--- src/rtl/axis_pkg.sv ---
// Shared AXI-Stream FIFO defaults and the stored beat layout.
package axis_pkg;

   localparam int unsigned AXIS_DATA_W = 8;
   localparam int unsigned AXIS_DEPTH  = 8;

   typedef struct packed {
      logic                   last;
      logic [AXIS_DATA_W-1:0] data;
   } beat_t;

endpackage : axis_pkg

--- src/rtl/axis_fifo_mem.sv ---
// FIFO storage: one synchronous write port, one asynchronous read port, no reset.
module axis_fifo_mem
   import axis_pkg::*;
#(
   parameter int unsigned WIDTH = AXIS_DATA_W + 1,
   parameter int unsigned DEPTH = AXIS_DEPTH
) (
   input  logic                     clk,
   input  logic                     wr_en,
   input  logic [$clog2(DEPTH)-1:0] wr_addr,
   input  logic [WIDTH-1:0]         wr_data,
   input  logic [$clog2(DEPTH)-1:0] rd_addr,
   output logic [WIDTH-1:0]         rd_data
);

   logic [WIDTH-1:0] mem [DEPTH];

   always_ff @(posedge clk) begin
      if (wr_en) mem[wr_addr] <= wr_data;
   end

   assign rd_data = mem[rd_addr];

endmodule : axis_fifo_mem

--- src/rtl/axis_fifo.sv ---
// First-word fall-through AXI-Stream FIFO with optional packet-gated output.
module axis_fifo
   import axis_pkg::*;
#(
   parameter int unsigned DATA_W   = AXIS_DATA_W,
   parameter int unsigned DEPTH    = AXIS_DEPTH,
   parameter bit          PKT_MODE = 1'b0
) (
   input  logic                   clk,
   input  logic                   rst,
   input  logic                   s_tvalid,
   output logic                   s_tready,
   input  logic [DATA_W-1:0]      s_tdata,
   input  logic                   s_tlast,
   output logic                   m_tvalid,
   input  logic                   m_tready,
   output logic [DATA_W-1:0]      m_tdata,
   output logic                   m_tlast,
   output logic [$clog2(DEPTH):0] occupancy
);

   localparam int unsigned AW = $clog2(DEPTH);
   localparam int unsigned CW = AW + 1;

   typedef struct packed {
      logic              last;
      logic [DATA_W-1:0] data;
   } entry_t;

   logic [AW-1:0] wr_ptr, rd_ptr;
   logic [CW-1:0] occ, pkt_cnt;
   logic          full, wr, rd, wr_last, rd_last;
   entry_t        wr_entry, rd_entry;

   assign full = (occ == CW'(DEPTH));

   // In packet mode a full FIFO also releases the head so an oversize packet drains.
   always_comb begin
      s_tready = !rst && !full;
      m_tvalid = (occ != '0) && (!PKT_MODE || (pkt_cnt != '0) || full);
   end

   assign wr      = s_tvalid && s_tready;
   assign rd      = m_tvalid && m_tready;
   assign wr_last = wr && s_tlast;
   assign rd_last = rd && m_tlast;

   assign wr_entry  = '{last: s_tlast, data: s_tdata};
   assign m_tdata   = rd_entry.data;
   assign m_tlast   = rd_entry.last;
   assign occupancy = occ;

   axis_fifo_mem #(
      .WIDTH (DATA_W + 1),
      .DEPTH (DEPTH)
   ) u_mem (
      .clk     (clk),
      .wr_en   (wr),
      .wr_addr (wr_ptr),
      .wr_data (wr_entry),
      .rd_addr (rd_ptr),
      .rd_data (rd_entry)
   );

   always_ff @(posedge clk or posedge rst) begin
      if (rst) begin
         wr_ptr  <= '0;
         rd_ptr  <= '0;
         occ     <= '0;
         pkt_cnt <= '0;
      end else begin
         if (wr) wr_ptr <= wr_ptr + AW'(1);
         if (rd) rd_ptr <= rd_ptr + AW'(1);
         case ({wr, rd})
            2'b10:   occ <= occ + CW'(1);
            2'b01:   occ <= occ - CW'(1);
            default: ;
         endcase
         case ({wr_last, rd_last})
            2'b10:   pkt_cnt <= pkt_cnt + CW'(1);
            2'b01:   pkt_cnt <= pkt_cnt - CW'(1);
            default: ;
         endcase
      end
   end

endmodule : axis_fifo
--- config.mk ---
export PLATFORM = ihp-sg13g2
export DESIGN_NAME = axis_fifo
export DESIGN_NICKNAME = d
export VERILOG_FILES = /design/src/rtl/axis_pkg.sv /design/src/rtl/axis_fifo_mem.sv /design/src/rtl/axis_fifo.sv
export SDC_FILE = /design/constraint.sdc
export NUM_CORES = 1
export LEC_CHECK = 0
export BUFFER_PORTS_ARGS = -buffer_cell sg13g2_buf_2
export CORE_MARGIN = 35
export CORE_UTILIZATION = 35
export CTS_BUF_LIST = sg13g2_buf_16
export CTS_CLUSTER_DIAMETER = 40
export DETAILED_ROUTE_END_ITERATION = 8
export SLEW_MARGIN = 40
export SYNTH_ARGS = -nofsm -noshare
export SYNTH_HDL_FRONTEND = slang
export SYNTH_SLANG_ARGS = --single-unit
--- constraint.sdc ---
create_clock -name clk -period 2.5 [get_ports clk]
set_input_delay 0.125 -clock clk [delete_from_list [all_inputs] [get_ports clk]]
set_output_delay 0.125 -clock clk [all_outputs]
set_load 0.02 [all_outputs]
Word-level counts from Yosys, hierarchy flattened
Memories as Yosys holds them, arrays and structs flattened.
Index checks and enable logic that the tools add are counted.
W data, S select, Z words.
{"block": "word_totals", "reg_bits": 10, "mem_bits_rw": 72, "input_bits": 13, "output_inout_bits": 15, "elab_cells": 21, "mem_count": 1}
{"memory": "u_mem.mem", "words": 8, "word_bits": 9, "rd": 1, "rd_clocked_by_memory_dff": 0, "wr": 1, "line": "axis_fifo_mem.sv:16", "source": "logic [WIDTH-1:0] mem [DEPTH];"}
{"block": "op_classes", "n_addsub": 4, "n_eq_ne": 3, "mux": 3, "n_reduce_logical": 7}
{"operator": "$pmux W4 S2", "count": 1}
{"operator": "$add A3 B1 Y3 const B", "count": 2}
{"operator": "$add A4 B1 Y4 const B", "count": 1}
{"operator": "$eq A4 B4 Y1 const B", "count": 1}
{"operator": "$reduce_bool A4 Y1", "count": 1}
{"operator": "$sub A4 B1 Y4 const B", "count": 1}
{"operator": "$logic_and A1 B1 Y1", "count": 3}
{"operator": "$eq A2 B1 Y1 const B", "count": 1}
{"operator": "$eq A2 B2 Y1 const B", "count": 1}
{"operator": "$logic_not A1 Y1", "count": 2}
{"operator": "$mux W1", "count": 2}
{"operator": "$reduce_bool A2 Y1", "count": 1}

Depth between registers and ports, before layout
Gate-level depths: netlist of run 1.
{"block": "depth", "ltp_word": 6, "depth_mapped": 7}

Cells and area by module
Synthesis of run 1 repeated with hierarchy kept, for this count alone.
{"block": "hier_totals", "hier_cells": 253, "area_unflattened_um2": 6994.4}
{"module": "axis_fifo_mem", "n_inst": 1, "cells_per_inst": 199, "area_each_um2": 6054.7, "seq_area_each_um2": 3527.2}
{"module": "axis_fifo", "n_inst": 1, "cells_per_inst": 54, "area_each_um2": 939.8, "seq_area_each_um2": 489.9}

Worst setup path before layout of run 1
No wires, ideal clock.
{"block": "synth_timing", "path_kind": "flip-flop to flip-flop", "startpoint": "register occ[1], in the netlist occupancy[1]", "endpoint": "memory u_mem.mem[0][0] in the netlist's numbering", "setup_ns": 0.122, "arrival_time_ns": 1.004, "required_time_ns": 2.378, "path_slack_ns": 1.374, "stages_incl_launch_ff": 8, "synth_period_minus_slack_ns": 1.126, "path_cell_list": "dfrbpq_1 > buf_8 > nor3_2 > a21o_1 > buf_8 > nor4_2 > buf_8 > mux2_1"}
{"block": "synth_between", "elab_chain_len": 6}
{"element": "start: declaration", "line": "axis_fifo.sv:31", "source": "logic [CW-1:0] occ, pkt_cnt;"}
{"element": "start signal: assignment", "line": "axis_fifo.sv:75", "source": "2'b10: occ <= occ + CW'(1);"}
{"element": "start signal: assignment", "line": "axis_fifo.sv:76", "source": "2'b01: occ <= occ - CW'(1);"}
{"element": "$eq A4 B4 Y1", "line": "axis_fifo.sv:35", "source": "assign full = (occ == CW'(DEPTH));"}
{"element": "$logic_not A1 Y1", "line": "axis_fifo.sv:39", "source": "s_tready = !rst && !full;"}
{"element": "$logic_and A1 B1 Y1", "line": "axis_fifo.sv:39"}
{"element": "$logic_and A1 B1 Y1", "line": "axis_fifo.sv:43", "source": "assign wr = s_tvalid && s_tready;"}
{"element": "$mux W1", "line": "axis_fifo_mem.sv:19", "source": "if (wr_en) mem[wr_addr] <= wr_data;"}
{"element": "$mux W1 (not written as such)", "line": "axis_fifo_mem.sv:19"}
{"element": "end: declaration", "line": "axis_fifo_mem.sv:16"}
No other way between the ends.

Final worst setup path of run 1
{"block": "layout_timing", "startpoint": "register rd_ptr[0]", "endpoint": "output port m_tdata[6]"}
{"block": "layout_between", "elab_chain_len": 1}
{"element": "start: declaration", "line": "axis_fifo.sv:30", "source": "logic [AW-1:0] wr_ptr, rd_ptr;"}
{"element": "start signal: assignment", "line": "axis_fifo.sv:73", "source": "if (rd) rd_ptr <= rd_ptr + AW'(1);"}
{"element": "$mem_v2 Z8 W9"}
{"element": "end: declaration", "line": "axis_fifo.sv:17", "source": "output logic [DATA_W-1:0] m_tdata,"}
No other way between the ends.

==> results.yml, run 1 <==
status:
  outcome: "finished with violations"
  violations: "max-fanout violations"
min_path:
  hold_end: "occupancy[0]"
  worstHoldStart: "m_tready"
  min_path_type: "input port to register"
  min_path_cells: 3
global_routing:
  grt_pass1_wl_um: 17600
  grt_pass1_vias: 2417
  grt_max_degree: 17
  antenna_found_initial: 0
  grt_use_total_pct: 3.50
  overflow: 0
pwr:
  power_density_nw_per_um2: 685
  p_int_w: 0.00458
  p_comb_share_pct: 25.6
  pwr-share-clk_pct: 24.3
  p_sw_share_pct: 21.8
  power.switching_w: 0.00128
  leakage_nw: 730
  ir_worst_vdd_mv: 9.02
  power_frac_seq_pct: 50.1
setup_path:
  critPathRequiredTime_ns: 2.38
  cp_data_arrival_time_ns: 1.47
  timing.rr.start: "occupancy[0]"
  end_kind: "output pin"
  cp_max_fo: 8
  r2r_slack_ns: 0.95
  ff2ff_path_depth: 5
  r2r-end: "u_mem.mem[2][4]"
  start_kind: "register"
  path_class: "register to output pin"
detailed_routing:
  viasPerCell: 5.66
  drt_iter0_drc: 85
  drc: 0
  wl_per_cell_um: 29.5
  vias: 2178
  dr.pass1.iters: 4
  ant_nets: 0
  wirelength_um: 11400
floorplanning:
  die-height_um: 212
  die_x_um: 212
  die_area_um2: 44900
  well_tap_count: 0
  start_util_pct: 36.6
  core_area_um2: 19300
  io-pin-count: 28
  std_cell_rows: 36
sta:
  fin_tns_setup_ns: 0
  whs_ns: 0.137
  finalClockSkew_ns: 0.0110
  min_period_over_period_pct: 63.9
  worstMarginPinSlew_ns: 0.428
  fanout_violations: 1
  fmax_ghz: 0.626
  rsz0062_at_grt: "no"
  final-hold-violation-count: 0
  setup_viol: 0
  drv_slew: 0
  slew_headroom_pct: 82.9
  finalCriticalPeriod_ns: 1.60
final_layout:
  drive_above_1_share_pct: 13.8
  seqCellArea_um2: 4020
  final_util_pct: 44.4
  final_nets: 386
  area_growth_pct: 21.2
  fin_area_um2: 8550
  layout_commonest_cell: "dfrbpq_1"
  stdcell_count: 385
  multi_input_area_um2: 2740
  antenna_cells: 0
  layout_common_cells: "dfrbpq_1 (82), mux2_1 (81), tiehi (72)"
  fill_cells: 1090
placed_design:
  port_buffers: 27
  gp_congestion: 0.485
  place_inst: 354
  postPlaceCellArea_um2: 7700
  hpwl_um: 8500
yosys:
  synthFlopType: "dfrbpq_1"
  synth_warnings: 1
  synth_cells: 254
  avgSynthCellArea_um2: 27.8
  synthMuxAreaShare_pct: 30.9
  syn_area_um2: 7050
  synth_comb_area_leader: "multiplexers"
  synth_largest_area_cell: "dfrbpq_1"
  synth_top_area_share_pct: 57.0
  synth_compound_area_share_pct: 1.93
  synth_cell_types: 29
  synth_area_leaders: "dfrbpq_1 (57%), mux2_1 (21%), mux4_1 (9.7%)"
  seq_area_frac_synth_pct: 57.0
  synth_xor_area_share_pct: 1.24
  ys_ff_latch: 82
  synth_simple_gate_area_share_pct: 4.86
clock_tree:
  cts_hold_buf: 0
  cts_resized: 0
  path_clk_slew_ns: 0.02
  cts_sinks: 82
  insertion_delay_ns: 0.22
  clockBufferDepth: 2
  postCtsSetupBuffers: 0
  clock-root-buffer: "buf_16"
  numCtsBuffers: 17
  h-tree-depth: 4
  cts_tree: "built"
job:
  cap_violations: 0
[sequential cells by signal (all words and copies together), names as in the netlist]
| name | flops |
|---|---|
| wr_ptr | 3 |
| rd_ptr | 3 |
| occupancy | 4 |
| u_mem.mem | 72 |
[critical path, cell delays in order, from the launching register on]
cell and delay, ns:
dfrbpq_1 0.30, buf_1 0.40, mux4_1 0.34, mux2_1 0.12
buf_2 0.10
[through the flow]
| stage | total power (W) | setup slack, ns |
|---|---|---|
| after floorplan | 0.00407 | 1.37 |
| after global placement | 0.00446 | 0.911 |
| after detailed placement | 0.00449 | 0.881 |
| after CTS | 0.00593 | 0.859 |
| after global routing | 0.00613 | 0.789 |
| final | 0.00586 | 0.903 |
[cells in the mapped netlist (2+ instances only)]
cell and number:
a21o_1 4, a21oi_1 2, buf_1 5, buf_2 6, buf_8 7, dfrbpq_1 82
inv_1 5, mux2_1 81, mux4_1 18, nand2_1 6, nand2b_1 3, nand4_1 4
nor2b_1 4, nor3_1 2, nor3_2 2, nor4_2 4, o21ai_1 3, xnor2_1 5
[kinds of logic (layout without fill, tap and decap cells)]
logic type             after synthesis  count (layout)
AO/OA/AOI/OAI                       12              12
XOR/XNOR                             6               6
buffers and inverters               23              83
flip-flops                          82              82
multiplexers                       100             100
other                                1              72
AND/OR/NAND/NOR                     30              30
[how the worst max path moves through the flow]
stage                       from  slack [ns]  cells after the start               to
finish                 rd_ptr[0]        0.90                      4       m_tdata[6]
global route        occupancy[0]        0.79                      5  u_mem.mem[2][4]
CTS                    rd_ptr[0]        0.86                      4       m_tdata[6]
detailed placement           rst        0.88                      6  u_mem.mem[2][4]
global placement             rst        0.91                      6  u_mem.mem[2][4]
floorplan           occupancy[1]        1.37                      7  u_mem.mem[0][0]
[area by class of cell]
type / instances / area share [%]
clock inverter: 14 / 0.892
tie: 72 / 6.11
multi-input combinational: 148 / 32.1
sequential: 82 / 47.0
inverter: 5 / 0.318
clock buffer: 17 / 9.02
timing repair buffer: 47 / 4.56
[power groups by stage]
| stage | Combinational, W | Sequential (W) | Clock [W] |
|---|---|---|---|
| after floorplan | 0.00123 | 0.00284 | 0 |
| after global placement | 0.00151 | 0.00294 | 0 |
| after detailed placement | 0.00153 | 0.00296 | 0 |
| after CTS | 0.00154 | 0.00294 | 0.00145 |
| after global routing | 0.00164 | 0.00299 | 0.00150 |
| final | 0.00150 | 0.00293 | 0.00142 |
[per-layer routing]
metal,up-vias,part of all wire (%),wire length [um],GRT usage [%]
Metal5,-,0,0,0
Metal2,958,52,5880,8.15
Metal4,0,0.55,62,0
Metal1,1204,-,-,-
Metal3,16,48,5420,6.04
No activity file was read; power rests on OpenSTA's default activity.
==> run 2: changes to the inputs <==
Settings changed: ABC_AREA set to 1.
Clock period 2.5 ns to 1.5 ns, I/O delays scaled along.
==> results.yml, run 2 <==
detailed_routing:
  dr.pass1.iters: 5
  drt_iter0_drc: 200
  ant_nets: 0
  highest_layer: "Metal4"
  wl_per_cell_um: 25.1
  drc: 0
  drt-metal2-wl_um: 7440
  viasPerCell: 5.68
  wl_metal3_um: 5880
  wirelength_um: 13600
  vias: 3085
  wl_metal4_um: 304
floorplanning:
  std_cell_rows: 36
  die_area_um2: 44300
  io-pin-count: 28
  well_tap_count: 0
  die-height_um: 211
  start_util_pct: 36.3
  core_area_um2: 19100
  die_x_um: 211
job:
  cap_violations: 0
pwr:
  pwr-share-clk_pct: 25.4
  leakage_nw: 703
  ir_worst_vdd_mv: 18.3
  power_density_nw_per_um2: 1090
  p_comb_share_pct: 24.5
  power.switching_w: 0.00248
  p_int_w: 0.00690
  p_sw_share_pct: 26.4
  power_frac_seq_pct: 50.1
final_layout:
  final_nets: 544
  area_growth_pct: 24.3
  drive_above_1_share_pct: 12.0
  final_util_pct: 45.1
  antenna_cells: 0
  largest_reg_flops: 72
  largest_register: "u_mem.mem"
  layout_common_cells: "nand2_1 (84), dfrbpq_1 (82), o21ai_1 (81)"
  layout_commonest_cell: "nand2_1"
yosys:
  syn_area_um2: 6920
  synthTopCellsByCount: "nand2_1 (84), dfrbpq_1 (82), o21ai_1 (81), inv_1 (31)"
  synth_largest_area_cell: "dfrbpq_1"
  synth.most_common_cell: "nand2_1"
  ys_ff_latch: 82
  synth_warnings: 1
  seq_area_frac_synth_pct: 58.1
  synth_top_area_share_pct: 58.1
  avgSynthCellArea_um2: 17.4
  synth_area_leaders: "dfrbpq_1 (58%), o21ai_1 (11%), nand2_1 (8.8%)"
  synthFlopType: "dfrbpq_1"
  synth_cell_types: 26
  synth_cells: 397
setup_path:
  critPathRequiredTime_ns: 1.42
  r2r_slack_ns: 0.15
  ff2ff_path_depth: 8
  start_kind: "register"
  path_class: "register to output pin"
  cp_data_arrival_time_ns: 1.30
  end_kind: "output pin"
  cp_max_fo: 8
  timing.rr.start: "occupancy[1]"
  r2r-end: "u_mem.mem[1][4]"
min_path:
  min_path_cells: 3
  min_path_type: "input port to register"
  worstHoldStart: "s_tvalid"
  hold_end: "wr_ptr[1]"
placed_design:
  hpwl_um: 10200
  pre_cts_ws_ns: 0.135
  gp_congestion: 0.475
  port_buffers: 27
sta:
  setup_viol: 0
  fanout_violations: 1
  slew_headroom_pct: 90.0
  finalCriticalPeriod_ns: 1.38
  final-hold-violation-count: 0
  min_period_over_period_pct: 91.7
  fmax_ghz: 0.727
  finalClockSkew_ns: 0.00901
  worstMarginPinSlew_ns: 0.250
  drv_slew: 0
  fin_ws_ns: 0.125
  fin_tns_setup_ns: 0
  rsz0062_at_grt: "no"
global_routing:
  grt_pass1_wl_um: 20700
  overflow: 0
  grt_use_total_pct: 4.12
  grt_max_degree: 17
  antenna_found_initial: 0
  grt_pass1_vias: 3152
clock_tree:
  h-tree-depth: 4
  cts_sinks: 82
  clock-root-buffer: "buf_16"
  cts_hold_buf: 0
  path_clk_slew_ns: 0.02
  insertion_delay_ns: 0.22
  clockBufferDepth: 2
  cts_tree: "built"
  numCtsBuffers: 17
status:
  outcome: "finished with violations"
  violations: "max-fanout violations"
==> run 2: cell type report <==
class                   count  area [um^2]
clock buffers              17          771
tie cells                  72          523
inverters                  32          178
multi-input cells         264         2480
repair buffers             62          550
flip-flops and latches     82         4020
fillers                  1142        10500
clock inverters            14         76.2
==> run 2: power by group through the flow <==
stage | clock network [W] | logic (W) | registers [W]
floorplan | 0 | 0.00153 | 0.00461
finish | 0.00238 | 0.00230 | 0.00470
global route | 0.00250 | 0.00257 | 0.00478
CTS | 0.00242 | 0.00232 | 0.00471
detailed placement | 0 | 0.00229 | 0.00473
global placement | 0 | 0.00224 | 0.00470
==> run 2: worst max path at each step <==
stage	startpoint	to	slack, ns	cells after the start
after floorplan	occupancy[1]	u_mem.mem[1][0]	0.29	8
after global placement	occupancy[1]	u_mem.mem[1][0]	0.19	7
after detailed placement	occupancy[0]	u_mem.mem[0][7]	0.14	8
after CTS	rd_ptr[0]	m_tdata[4]	0.009	6
after global routing	rd_ptr[0]	m_tdata[4]	0.01	6
final	rd_ptr[0]	m_tdata[4]	0.12	6
==> run 2: cell families after synthesis <==
kind of cell	count (synthesis)	synth area share, %
buffers and inverters	50	5.90
multiplexers	8	2.10
AO/OA/AOI/OAI	123	17.8
AND/OR/NAND/NOR	125	14.3
XOR/XNOR	8	1.68
flip-flops	82	58.1
other	1	0.105
==> run 2: layer usage <==
metal,up-vias,track usage (%)
Metal5,-,0
Metal4,0,0.0387
Metal3,63,6.34
Metal2,1401,10.5
Metal1,1621,-
==> run 2: through the flow <==
stage               hold slack (ns)  instance area (um^2)  power (W)  instances
floorplan                     0.188                  7430    0.00614        468
global placement              0.276                  7700    0.00694        507
detailed placement            0.281                  7700    0.00702        507
CTS                           0.118                  8550    0.00944        538
global route                  0.135                  8600    0.00986        543
finish                        0.135                  8600    0.00938        543
==> run 2: worst max-delay path: stages (launching register included) <==
cell      delay, ns
dfrbpq_1       0.21
buf_1          0.14
buf_2          0.17
mux2_1         0.19
a221oi_1       0.15
a22oi_1        0.09
buf_2          0.12
==> run 2: repair_timing <==
item	CTS	global route
setup buffers	0	5
endpoints found under the setup margin	0	11
resized for setup	0	2
